===== src/rtl/sobel_pkg.sv =====
// ----------------------------------------------------------------------------
// sobel_pkg
//   Shared types and constants for the Sobel line-buffer stage and its
//   neighbours (convolution, output writer).
//   - PIX_W            : grayscale pixel width
//   - DEF_IMG_HEIGHT   : default rows per frame
//   - DEF_IMG_WIDTH    : default pixels per row
//   - line_state_t     : line scheduler state
//   - column_t         : one 3-pixel column (rows r-2, r-1, r)
// ----------------------------------------------------------------------------
package sobel_pkg;

    localparam int PIX_W          = 8;
    localparam int DEF_IMG_HEIGHT = 720;
    localparam int DEF_IMG_WIDTH  = 540;

    typedef enum logic [1:0] {FILL0, FILL1, STREAM, DRAIN} line_state_t;

    typedef struct packed {
        logic [PIX_W-1:0] top;
        logic [PIX_W-1:0] mid;
        logic [PIX_W-1:0] bot;
    } column_t;

endpackage


===== src/rtl/raster_counter.sv =====
// ----------------------------------------------------------------------------
// raster_counter
//   Row/column position counter for a raster scan. The column advances on
//   every i_step and wraps COLS-1 -> 0, at which point the row advances and
//   itself wraps ROWS-1 -> 0. i_clr returns both to 0 and wins over i_step.
//
//   Ports:
//     clock, reset  : clock, asynchronous active-high reset
//     i_clr         : synchronous clear of row and column
//     i_step        : advance one position
//     o_row, o_col  : current position
//     o_col_last    : column is COLS-1 (next step wraps the row)
//     o_last_pix    : position is (ROWS-1, COLS-1)
// ----------------------------------------------------------------------------
module raster_counter
    import sobel_pkg::*;
#(
    parameter  int ROWS = DEF_IMG_HEIGHT,
    parameter  int COLS = DEF_IMG_WIDTH,
    localparam int RW   = $clog2(ROWS),
    localparam int CW   = $clog2(COLS)
) (
    input  logic          clock,
    input  logic          reset,
    input  logic          i_clr,
    input  logic          i_step,
    output logic [RW-1:0] o_row,
    output logic [CW-1:0] o_col,
    output logic          o_col_last,
    output logic          o_last_pix
);

    logic [RW-1:0] r_row;
    logic [CW-1:0] r_col;
    logic          w_row_last;

    assign o_row      = r_row;
    assign o_col      = r_col;
    assign o_col_last = (r_col == CW'(COLS - 1));
    assign w_row_last = (r_row == RW'(ROWS - 1));
    assign o_last_pix = o_col_last && w_row_last;

    always_ff @(posedge clock or posedge reset) begin
        if (reset) begin
            r_row <= '0;
            r_col <= '0;
        end else if (i_clr) begin
            r_row <= '0;
            r_col <= '0;
        end else if (i_step) begin
            if (o_col_last) begin
                r_col <= '0;
                r_row <= w_row_last ? '0 : r_row + RW'(1);
            end else begin
                r_col <= r_col + CW'(1);
            end
        end
    end

endmodule


===== src/rtl/sobel_line_ctrl.sv =====
// ----------------------------------------------------------------------------
// sobel_line_ctrl
//   Line-buffer scheduler for the Sobel stage. Pixels arrive in raster order
//   from a first-word-fall-through input FIFO and are rotated through two
//   external row FIFOs: line1 holds row r-1, line0 holds row r-2. Every
//   accepted pixel yields one registered 3-pixel column plus a shift strobe
//   for the downstream 3x3 window. After the last pixel of a frame both row
//   FIFOs are drained so the next frame starts from empty buffers.
//
//   Ports:
//     clock, reset              : clock, asynchronous active-high reset
//     in_empty/in_rd_en/in_dout : input pixel FIFO (FWFT)
//     l0_* / l1_*               : line0 / line1 row FIFOs (FWFT read side,
//                                 write side driven from here)
//     stall                     : downstream back-pressure
//     col_shift                 : col_top/mid/bot valid this cycle
//     col_top/col_mid/col_bot   : pixels from rows r-2, r-1, r
//     win_valid                 : with col_shift, window centred at
//                                 (win_row, win_col) is complete
//     frame_done                : one-cycle pulse after the drain completes
// ----------------------------------------------------------------------------
module sobel_line_ctrl
    import sobel_pkg::*;
#(
    parameter  int IMG_HEIGHT = DEF_IMG_HEIGHT,
    parameter  int IMG_WIDTH  = DEF_IMG_WIDTH,
    localparam int RW         = $clog2(IMG_HEIGHT),
    localparam int CW         = $clog2(IMG_WIDTH)
) (
    input  logic             clock,
    input  logic             reset,
    // input pixel FIFO
    input  logic             in_empty,
    output logic             in_rd_en,
    input  logic [PIX_W-1:0] in_dout,
    // line0 FIFO (row r-2)
    input  logic             l0_empty,
    output logic             l0_rd_en,
    input  logic [PIX_W-1:0] l0_dout,
    input  logic             l0_full,
    output logic             l0_wr_en,
    output logic [PIX_W-1:0] l0_din,
    // line1 FIFO (row r-1)
    input  logic             l1_empty,
    output logic             l1_rd_en,
    input  logic [PIX_W-1:0] l1_dout,
    input  logic             l1_full,
    output logic             l1_wr_en,
    output logic [PIX_W-1:0] l1_din,
    // downstream
    input  logic             stall,
    output logic             col_shift,
    output logic [PIX_W-1:0] col_top,
    output logic [PIX_W-1:0] col_mid,
    output logic [PIX_W-1:0] col_bot,
    output logic             win_valid,
    output logic [RW-1:0]    win_row,
    output logic [CW-1:0]    win_col,
    output logic             frame_done
);

    line_state_t   r_state;
    column_t       r_col;
    logic          r_col_shift;
    logic          r_win_valid;
    logic [RW-1:0] r_win_row;
    logic [CW-1:0] r_win_col;
    logic          r_frame_done;

    logic          w_in_ok;
    logic          w_step;
    logic          w_drain_pop;
    logic          w_drain_last;
    column_t       w_col_next;
    logic [RW-1:0] w_row;
    logic [CW-1:0] w_col;
    logic          w_col_last;
    logic          w_last_pix;

    // ------------------------------------------------------------------
    // Step qualification. Each state only needs the FIFOs it touches;
    // in STREAM every line push is paired with a pop, so full never matters.
    // Reset gates everything so no FIFO moves while the block is held.
    // ------------------------------------------------------------------
    assign w_in_ok = !in_empty && !stall;

    always_comb begin
        w_step      = 1'b0;
        w_drain_pop = 1'b0;
        case (r_state)
            FILL0:   w_step      = w_in_ok && !l1_full;
            FILL1:   w_step      = w_in_ok && !l1_empty && !l0_full;
            STREAM:  w_step      = w_in_ok && !l0_empty && !l1_empty;
            DRAIN:   w_drain_pop = !l0_empty && !l1_empty;
            default: ;
        endcase
        if (reset) begin
            w_step      = 1'b0;
            w_drain_pop = 1'b0;
        end
    end

    // line1 always takes the new pixel; line0 takes what line1 gives up.
    assign in_rd_en = w_step;
    assign l1_wr_en = w_step;
    assign l1_din   = in_dout;
    assign l0_wr_en = w_step && (r_state != FILL0);
    assign l0_din   = l1_dout;
    assign l1_rd_en = (w_step && (r_state != FILL0)) || w_drain_pop;
    assign l0_rd_en = (w_step && (r_state == STREAM)) || w_drain_pop;

    // Rows that do not exist yet (above the frame) read as zero.
    always_comb begin
        w_col_next.top = '0;
        w_col_next.mid = '0;
        w_col_next.bot = in_dout;
        case (r_state)
            FILL1: begin
                w_col_next.mid = l1_dout;
            end
            STREAM: begin
                w_col_next.top = l0_dout;
                w_col_next.mid = l1_dout;
            end
            default: ;
        endcase
    end

    // ------------------------------------------------------------------
    // Position counter. In DRAIN the column field counts drain pops; the
    // wrap on the last pop would bump the row, so that step clears instead.
    // ------------------------------------------------------------------
    assign w_drain_last = w_drain_pop && w_col_last;

    raster_counter #(
        .ROWS (IMG_HEIGHT),
        .COLS (IMG_WIDTH)
    ) u_pos (
        .clock      (clock),
        .reset      (reset),
        .i_clr      (w_drain_last),
        .i_step     (w_step || w_drain_pop),
        .o_row      (w_row),
        .o_col      (w_col),
        .o_col_last (w_col_last),
        .o_last_pix (w_last_pix)
    );

    // ------------------------------------------------------------------
    // State machine and registered column outputs.
    // ------------------------------------------------------------------
    always_ff @(posedge clock or posedge reset) begin
        if (reset) begin
            r_state      <= FILL0;
            r_col        <= '0;
            r_col_shift  <= 1'b0;
            r_win_valid  <= 1'b0;
            r_win_row    <= '0;
            r_win_col    <= '0;
            r_frame_done <= 1'b0;
        end else begin
            r_col_shift  <= w_step;
            r_win_valid  <= w_step && (r_state == STREAM) && (w_col >= CW'(2));
            r_frame_done <= w_drain_last;

            if (w_step) begin
                r_col     <= w_col_next;
                // window centre trails the incoming pixel by one row and col
                r_win_row <= w_row - RW'(1);
                r_win_col <= w_col - CW'(1);
            end

            case (r_state)
                FILL0:   if (w_step && w_col_last)  r_state <= FILL1;
                FILL1:   if (w_step && w_col_last)  r_state <= STREAM;
                STREAM:  if (w_step && w_last_pix)  r_state <= DRAIN;
                DRAIN:   if (w_drain_last)          r_state <= FILL0;
                default:                            r_state <= FILL0;
            endcase
        end
    end

    assign col_shift  = r_col_shift;
    assign col_top    = r_col.top;
    assign col_mid    = r_col.mid;
    assign col_bot    = r_col.bot;
    assign win_valid  = r_win_valid;
    assign win_row    = r_win_row;
    assign win_col    = r_win_col;
    assign frame_done = r_frame_done;

endmodule


===== config.mk =====
export PLATFORM = asap7
export DESIGN_NAME = sobel_line_ctrl
export DESIGN_NICKNAME = d
export VERILOG_FILES = /design/src/rtl/sobel_pkg.sv /design/src/rtl/raster_counter.sv /design/src/rtl/sobel_line_ctrl.sv
export SDC_FILE = /design/constraint.sdc
export NUM_CORES = 1
export LEC_CHECK = 0
export BUFFER_PORTS_ARGS = -buffer_cell BUFx4_ASAP7_75t_R
export CORE_ASPECT_RATIO = 2
export CORE_MARGIN = 1
export CORE_UTILIZATION = 50
export CORNER = WC
export CTS_BUF_LIST = BUFx16f_ASAP7_75t_R
export DETAILED_ROUTE_END_ITERATION = 8
export PLACE_DENSITY = 0.88
export SYNTH_ARGS = -nofsm -noshare
export SYNTH_HDL_FRONTEND = slang
export SYNTH_SLANG_ARGS = --single-unit

===== constraint.sdc =====
# times in ps, capacitances in fF
create_clock -name clock -period 725 [get_ports clock]
set_input_delay 36.25 -clock clock [delete_from_list [all_inputs] [get_ports clock]]
set_output_delay 36.25 -clock clock [all_outputs]
set_load 5 [all_outputs]

==> results of run 1 <==
routing by layer:
| metal | GRT usage | vias up | routed length (um) |
|---|---|---|---|
| M2 | 0.162 | 2075 | 335 |
| M5 | 0.0444 | 0 | 69 |
| M3 | 0.201 | 242 | 615 |
| M1 | - | 1451 | - |
| M4 | 0.0216 | 73 | 85 |
| M7 | 0 | - | 0 |
| M6 | 0 | 0 | 0 |
stage by stage:
| stage | hold WS, ps | cells | power [mW] | cell area [um2] |
|---|---|---|---|---|
| floorplan | 45.6 | 459 | 0.198 | 58.0 |
| global placement | 80.7 | 629 | 0.226 | 68.4 |
| detailed placement | 82.4 | 629 | 0.228 | 68.4 |
| CTS | 10.0 | 645 | 0.340 | 71.9 |
| global route | 11.3 | 645 | 0.348 | 71.9 |
| finish | 9.57 | 645 | 0.338 | 71.9 |
flip-flops by register name (all words and copies together) (netlist names), 2 cells and up:
| register | cells |
|---|---|
| col_top | 8 |
| win_col | 10 |
| win_row | 10 |
| u_pos.o_row | 10 |
| r_state | 2 |
| col_mid | 8 |
| col_bot | 8 |
| u_pos.o_col | 10 |
area by class of cell:
type / count / share of cell area
Clock buffer: 9 / 0.0402
Clock inverter: 7 / 0.00852
Inverter: 65 / 0.0406
Multi-Input combinational cell: 216 / 0.317
Sequential cell: 69 / 0.364
Tap cell: 108 / 0.0438
Tie cell: 69 / 0.0420
Timing Repair Buffer: 102 / 0.144
power by group:
group | switching, mW | internal [mW] | leakage (nW) | total (mW)
combinational | 0.0531 | 0.0558 | 588 | 0.109
clock | 0.0415 | 0.0704 | 73.5 | 0.112
sequential | 0.0188 | 0.0981 | 160 | 0.117
total | 0.113 | 0.224 | 822 | 0.338
cell usage after synthesis, drive strengths merged, types with 6 or more instances:
library cell	instances
DFFASRHQN	69
OR2	15
OAI21	10
AND3	25
OR3	9
AO22	8
AO21	33
NOR2	10
NAND2	6
AND2	29
OA21	15
INV	65
OR4	11
XNOR2	21
BUF	40
worst max-delay path: stages (launching register included):
cell and delay (ps):
DFFASRHQNx1 126, INVx1 50, OR4x1 65, AO31x2 40, INVx2 25, BUFx2 111
BUFx4 91
worst paths after layout:
kind                            startpoint          to  slack (ps)  depth (start not counted)
max in group asynchronous            reset  win_row[3]         541                          3
worst max-delay path            r_state[0]    in_rd_en         103                          6
worst min-delay path                 reset  r_state[0]          10                          2
worst min register to register  win_row[0]  win_row[0]          87                          1
min in group clock              l0_dout[5]  col_top[5]          13                          2
worst max register to register  r_state[0]  col_mid[1]         171                          7
kinds of logic after synthesis:
| logic type | Yosys count | share of synthesized area |
|---|---|---|
| flip-flops | 69 | 0.475 |
| AO/OA/AOI/OAI | 73 | 0.138 |
| buffers and inverters | 105 | 0.110 |
| XOR/XNOR | 26 | 0.0758 |
| AND/OR/NAND/NOR | 117 | 0.200 |
| other | 1 | 0.000795 |
==> impl_metrics.yaml, run 1 <==
global_routing:
  gr-usage-all-layers: 0.0888
  grt_pass1_vias: 3732
  grt_pass1_wl_um: 1780
  overflow: 0
  grt_max_degree: 49
setup_path:
  worst-setup-path-type: "flip-flop to output pin"
  arrival_ps: 585
  startpoint_type: "flip-flop"
  critPathCaptureType: "output pin"
  crit_fanout: 39
  cp_data_required_time_ps: 689
place:
  pre_cts_slack_ps: 181
  dp_hpwl_um: 844
  finalWeightedCongestion: 0.548
  port_buffers: 99
yosys:
  synth.distinct_cells: 33
  async_flop_share: 1.00
  synth_top_area_cell: "DFFASRHQNx1"
  synthFlopType: "DFFASRHQNx1"
  synth_area_leaders: "DFFASRHQNx1 48%, XNOR2x2 6.1%, AO21x1 5.1%"
  syn_area_um2: 55.0
  ys_warn_count: 1
  postSynthCellCount: 391
  synth.avg_cell_area_um2: 0.141
  ys_ff_latch: 69
  seq_area_frac_synth: 0.475
  netlist.area_leader.share: 0.475
clock_network:
  cts.path.max_buffers: 2
  hold_buffers: 0
  cts.reportedPaths.clkPinSlew_ps: 16
  cts_tree: "built"
  cts_inserted_buffers: 9
  cts_sinks: 69
  cts-resized-gates: 0
  htree_levels: 3
  cts-root-buf: "BUFx16f"
  cts_setup_buffers: 0
  insertion_delay_ps: 65
floorplan:
  rows: 54
  die_w_um: 9.42
  core_um2: 107
  io_pins: 100
  dieArea_um2: 159
  die_h_um: 16.8
  start_util: 0.514
drt:
  routed_via_density: 5.96
  via_count: 3841
  first_pass_iters: 4
  drt_iter0_drc: 52
  drc_errors: 0
  drt_wl_total_um: 1110
  ant_nets: 0
  wl_per_cell_um: 1.71
final_layout:
  fin_util: 0.671
  antenna_cells: 0
  syn_to_final_growth_pct: 30.6
  multi_input_area_um2: 22.8
  nets: 564
  drive_gt1_frac: 0.399
  final_cell_mix: "99 x BUFx4, 69 x DFFASRHQNx1, 69 x TIEHIx1"
  fillers: 526
  final_common_cell: "BUFx4"
  seqCellArea_um2: 26.2
timing:
  rsz0062_at_grt: "false"
  slew_headroom: 0.292
  post-route-period-util: 0.857
  period_needed_ps: 622
  hold_violations: 0
  setup_tns_ps: 0
  maxSlewViolCount: 0
  worstMarginPinSlew_ps: 227
  setup_viol: 0
  max_freq_mhz: 1610
  setup_ws_ps: 103
  final.setup_skew_ps: 4.92
min_path:
  hold_class: "input pin to async pin"
power_and_ir_drop:
  p_per_area_nw_per_um2: 4710
  p_leak_nw: 822
  vdd_drop_max_uv: 1640
run_status:
  status: "completed"
job:
  cap_violations: 0
(Power assumes the default switching activity.)
==> run 2, diff against run 1 <==
==> constraint.sdc (replaced) <==
# times in ps, capacitances in fF
create_clock -name clock -period 530 [get_ports clock]
set_input_delay 26.5 -clock clock [delete_from_list [all_inputs] [get_ports clock]]
set_output_delay 26.5 -clock clock [all_outputs]
set_load 5 [all_outputs]
==> run 2 against run 1 <==
Power up 38%. Via count up 3.6%. Sequential power grew 25%. Die area unchanged. Core utilization grew 1.8 points. Clock-buffer cell count unchanged. Wire length is 2.3% higher. Hold slack got worse by 5.2 ps.
==> impl_metrics.yaml, run 2 (same netlist as run 1, synthesis figures left out) <==
place:
  dp_hpwl_um: 859
  port_buffers: 99
  finalWeightedCongestion: 0.550
  post_dp_cell_area_um2: 69.9
setup_path:
  arrival_ps: 486
  critPathCaptureType: "output pin"
  cp_data_required_time_ps: 503
  r2r_start: "r_state[1]"
  critPathLaunch: "r_state[1]"
  crit_fanout: 7
  startpoint_type: "flip-flop"
  r2r_cells: 6
  rrSetupSlack_ps: 32
  worst-setup-path-type: "flip-flop to output pin"
final_layout:
  syn_to_final_growth_pct: 34.1
  nets: 587
  final_common_cell: "BUFx4"
  antenna_cells: 0
  final_area_um2: 73.8
  drive_gt1_frac: 0.425
  fin_util: 0.689
  final_cell_mix: "99 x BUFx4, 69 x DFFASRHQNx1, 69 x TIEHIx1"
power_and_ir_drop:
  switching_share: 0.330
  p_int_uw: 312
  vdd_drop_max_uv: 2220
  p_sw_uw: 154
  total_power_uw: 467
  p_leak_nw: 869
  pwr-share-seq: 0.314
  clockPowerShare: 0.317
  p_per_area_nw_per_um2: 6330
  pwr-share-comb: 0.369
min_path:
  hold_path_depth: 2
  min_from: "l0_dout[6]"
  hold_class: "input pin to flip-flop"
timing:
  maxSlewViolCount: 0
  rsz0062_at_grt: "false"
  slew_headroom: 0.254
  final.setup_skew_ps: 4.51
  max_freq_mhz: 1950
  post-route-period-util: 0.967
  setup_tns_ps: 0
  setup_viol: 0
  period_needed_ps: 512
  worstMarginPinSlew_ps: 239
  hold_violations: 0
clock_network:
  htree_levels: 3
  cts_sinks: 69
  insertion_delay_ps: 64
  hold_buffers: 0
  cts.reportedPaths.clkPinSlew_ps: 15
  cts-root-buf: "BUFx16f"
  cts_tree: "built"
  cts.path.max_buffers: 2
  cts_inserted_buffers: 9
drt:
  drt_iter0_drc: 111
  via_count: 3981
  wl_per_cell_um: 1.69
  wl_m4_um: 86
  drc_errors: 0
  routed_via_density: 5.96
  first_pass_iters: 2
  wl_m3_um: 648
  drt_wl_total_um: 1130
  drt-m2-wl_um: 324
  ant_nets: 0
floorplan:
  io_pins: 100
  die_h_um: 16.8
  dieArea_um2: 159
  rows: 54
  die_w_um: 9.42
  core_um2: 107
  start_util: 0.514
global_routing:
  gr-usage-all-layers: 0.0890
  overflow: 0
  grt_pass1_vias: 3825
  grt_pass1_wl_um: 1790
  grt_max_degree: 70
job:
  cap_violations: 0
run_status:
  status: "completed"
[run 2: cell count changes in the layout (fill, tap and decap cells not counted)]
| cell | previous run | this run |
|---|---|---|
| INVx2 | 2 | 5 |
| INVx1 | 62 | 61 |
| BUFx12f | 0 | 1 |
| INVx5 | 2 | 1 |
| INVx6 | 1 | 0 |
| BUFx6f | 0 | 1 |
| BUFx2 | 1 | 21 |
| BUFx5 | 0 | 1 |
[run 2: area by class of cell]
class                      count  area [um2]
tap                          108        3.15
fill                         538        33.3
sequential                    69        26.2
timing repair buffer         125        12.3
clock buffer                   9        2.89
inverter                      65        2.93
tie                           69        3.02
clock inverter                 7       0.510
multi-input combinational    216        22.8
[run 2: final timing paths]
kind	to
max in group asynchronous	u_pos.o_row[9]
worst max register to register	u_pos.o_col[8]
min in group asynchronous	r_state[1]
worst min-delay path	col_top[6]
worst max-delay path	l0_rd_en
worst min register to register	win_row[0]
[run 2: power by group through the flow]
stage          Clock (mW)  Sequential (mW)  Combinational [mW]
2_1_floorplan           0            0.148               0.123
3_3_place_gp            0            0.147               0.169
3_5_place_dp            0            0.148               0.171
4_1_cts             0.150            0.146               0.172
5_1_grt             0.154            0.148               0.179
6_report            0.148            0.146               0.172
[run 2: per-layer routing]
metal | global-route usage | part of all wire | up-vias
M7 | 0 | 0 | -
M6 | 0 | 0 | 0
M5 | 0.0447 | 0.064 | 0
M4 | 0.0187 | 0.076 | 69
M3 | 0.211 | 0.57 | 251
M2 | 0.154 | 0.29 | 2164
M1 | - | - | 1497
[run 2: critical path, stage by stage, from the launching register on]
cell and delay, ps:
DFFASRHQNx1 114, BUFx3 46, NOR2x1 25, OR2x2 37, AO31x2 43, INVx2 30, AND3x1 39, OR2x2 38
BUFx4 48
[run 2: per-stage QoR]
step | setup slack (ps) | hold WS [ps] | instances
after floorplan | 8.44 | 35.9 | 459
after global placement | 37.0 | 73.5 | 648
after detailed placement | 21.9 | 73.9 | 648
after CTS | 3.03 | 3.53 | 668
after global routing | 3.01 | 1.33 | 668
final | 17.7 | 4.34 | 668
[run 2: what timing repair did]
item / in CTS / in global routing
endpoints found under the hold margin: 0 / 0
setup buffers: 4 / 0
endpoints found under the setup margin: 3 / 1
gates cloned: 0 / 0
resized for setup: 1 / 5
==> run 3, diff against run 2 <==
==> constraint.sdc (replaced) <==
# times in ps, capacitances in fF
create_clock -name clock -period 530 [get_ports clock]
set_input_delay 26.5 -clock clock [delete_from_list [all_inputs] [get_ports clock]]
set_output_delay 26.5 -clock clock [all_outputs]
set_load 1 [all_outputs]
==> run 3 against run 2 <==
Worst setup slack got worse by 5.2 ps. Core utilization increased by 0.26 points. Combinational power decreased by 17%. Clock power about the same. Clock skew increased by 0.24 ps. Die area unchanged. Via count decreased by 1.7%. Global-route usage about the same. Fmax decreased by 1.0%. Largest cell class unchanged.
==> impl_metrics.yaml, run 3 (same netlist as run 1, synthesis figures left out) <==
final_layout:
  final_area_um2: 74.1
  fin_cells: 672
  drive_gt1_frac: 0.429
  antenna_cells: 0
  nets: 591
  syn_to_final_growth_pct: 34.6
  fillers: 554
  final_common_cell: "BUFx4"
  final_cell_mix: "99 x BUFx4, 69 x DFFASRHQNx1, 69 x TIEHIx1"
  fin_util: 0.692
setup_path:
  path_cells: "BUFx3 -> NOR2x1 -> OR2x2 -> AO31x2 -> INVx3 -> AND3x4 -> OR2x2 -> BUFx4"
  arrival_ps: 491
  critPathCaptureType: "output pin"
  startpoint_type: "flip-flop"
  cp_data_required_time_ps: 503
  critical_path.slowest_cell: "DFFASRHQNx1"
  path_common_cell: "OR2x2"
  reg2reg_to: "u_pos.o_col[8]"
  r2r_cells: 6
  r2r_start: "r_state[1]"
  max_stage_delay_ps: 115
  crit_fanout: 10
  worst-setup-path-type: "flip-flop to output pin"
  rrSetupSlack_ps: 21
clock_network:
  cts_sinks: 69
  cts.reportedPaths.clkPinSlew_ps: 18
  cts_inserted_buffers: 9
  htree_levels: 3
  insertion_delay_ps: 65
  cts_tree: "built"
  cts-root-buf: "BUFx16f"
  cts.path.max_buffers: 2
timing:
  worstMarginPinSlew_ps: 218
  maxSlewViolCount: 0
  setup_ws_ps: 12.6
  setup_viol: 0
  rsz0062_at_grt: "false"
  final.setup_skew_ps: 4.74
  post-route-period-util: 0.976
  hold_violations: 0
  slew_headroom: 0.320
  max_freq_mhz: 1930
  period_needed_ps: 517
floorplan:
  start_util: 0.514
  dieArea_um2: 159
  die_h_um: 16.8
  io_pins: 100
  die_w_um: 9.42
  core_um2: 107
  rows: 54
place:
  finalWeightedCongestion: 0.552
  post_dp_cell_area_um2: 69.8
  port_buffers: 99
  dp_hpwl_um: 857
  pre_cts_slack_ps: 19.2
  dpl.cell_count: 647
drt:
  drt_wl_total_um: 1130
  via_count: 3915
  wl_per_cell_um: 1.68
  ant_nets: 0
  drc_errors: 0
  drt_iter0_drc: 75
  first_pass_iters: 4
  routed_via_density: 5.83
power_and_ir_drop:
  p_leak_nw: 870
  vdd_drop_max_uv: 2520
  total_power_uw: 438
  p_per_area_nw_per_um2: 5920
global_routing:
  grt_pass1_wl_um: 1800
  grt_max_degree: 70
  gr-usage-all-layers: 0.0892
  overflow: 0
  grt_pass1_vias: 3876
min_path:
  hold_class: "input pin to flip-flop"
  holdPathEnd: "col_top[3]"
  min_from: "l0_dout[3]"
  hold_path_depth: 2
run_status:
  status: "completed"
job:
  cap_violations: 0
==> run 3: worst max-delay path by stage <==
stage / to / from / slack (ps) / cells past startpoint
4_1_cts: l0_rd_en / r_state[1] / -1 / 7
2_1_floorplan: u_pos.o_col[5] / reset / 8 / 6
5_1_grt: l0_rd_en / r_state[1] / 0.5 / 8
3_3_place_gp: u_pos.o_col[8] / r_state[0] / 39 / 7
3_5_place_dp: u_pos.o_col[8] / r_state[0] / 19 / 7
6_report: l0_rd_en / r_state[1] / 13 / 8
==> run 3: layer usage <==
| layer | vias to the layer above | global-route usage | routed length, um | share of wire |
|---|---|---|---|---|
| M3 | 221 | 0.199 | 638 | 0.57 |
| M2 | 2120 | 0.165 | 342 | 0.30 |
| M7 | - | 0 | 0 | 0 |
| M5 | 2 | 0.0450 | 65 | 0.058 |
| M4 | 67 | 0.0226 | 80 | 0.071 |
| M1 | 1505 | - | - | - |
| M6 | 0 | 0 | 0 | 0 |
==> run 3: what timing repair did <==
action	in CTS	in global routing
hold buffers	0	0
setup buffers	6	3
setup endpoints to repair	4	2
gates resized for setup	3	2
==> run 3: cell type report <==
class                   count  area (um2)  area share
clock buffers               9        2.89      0.0390
well taps                 108        3.15      0.0425
flip-flops and latches     69        26.2       0.353
inverters                  65        2.93      0.0396
multi-input cells         216        22.9       0.309
repair buffers            129        12.5       0.169
tie cells                  69        3.02      0.0408
clock inverters             7       0.510     0.00689
==> run 3: per-stage QoR <==
| stage | hold WS, ps | TNS (ps) |
|---|---|---|
| final | 2.42 | 0 |
| after CTS | 3.52 | -1.31 |
| after detailed placement | 74.0 | 0 |
| after floorplan | 35.9 | 0 |
| after global routing | 1.45 | 0 |
| after global placement | 73.5 | 0 |
==> run 3: report_power, final <==
group	total, mW	switching (mW)	internal, mW
registers	0.146	0.0116	0.134
clock network	0.149	0.0544	0.0947
logic	0.143	0.0604	0.0822
==> run 3: critical path: cells and delay by family (launching register included) <==
kind / cells / cell delay, ps
buffers and inverters: 3 / 108
AO/OA/AOI/OAI: 1 / 45
AND/OR/NAND/NOR: 4 / 156
flip-flops: 1 / 115
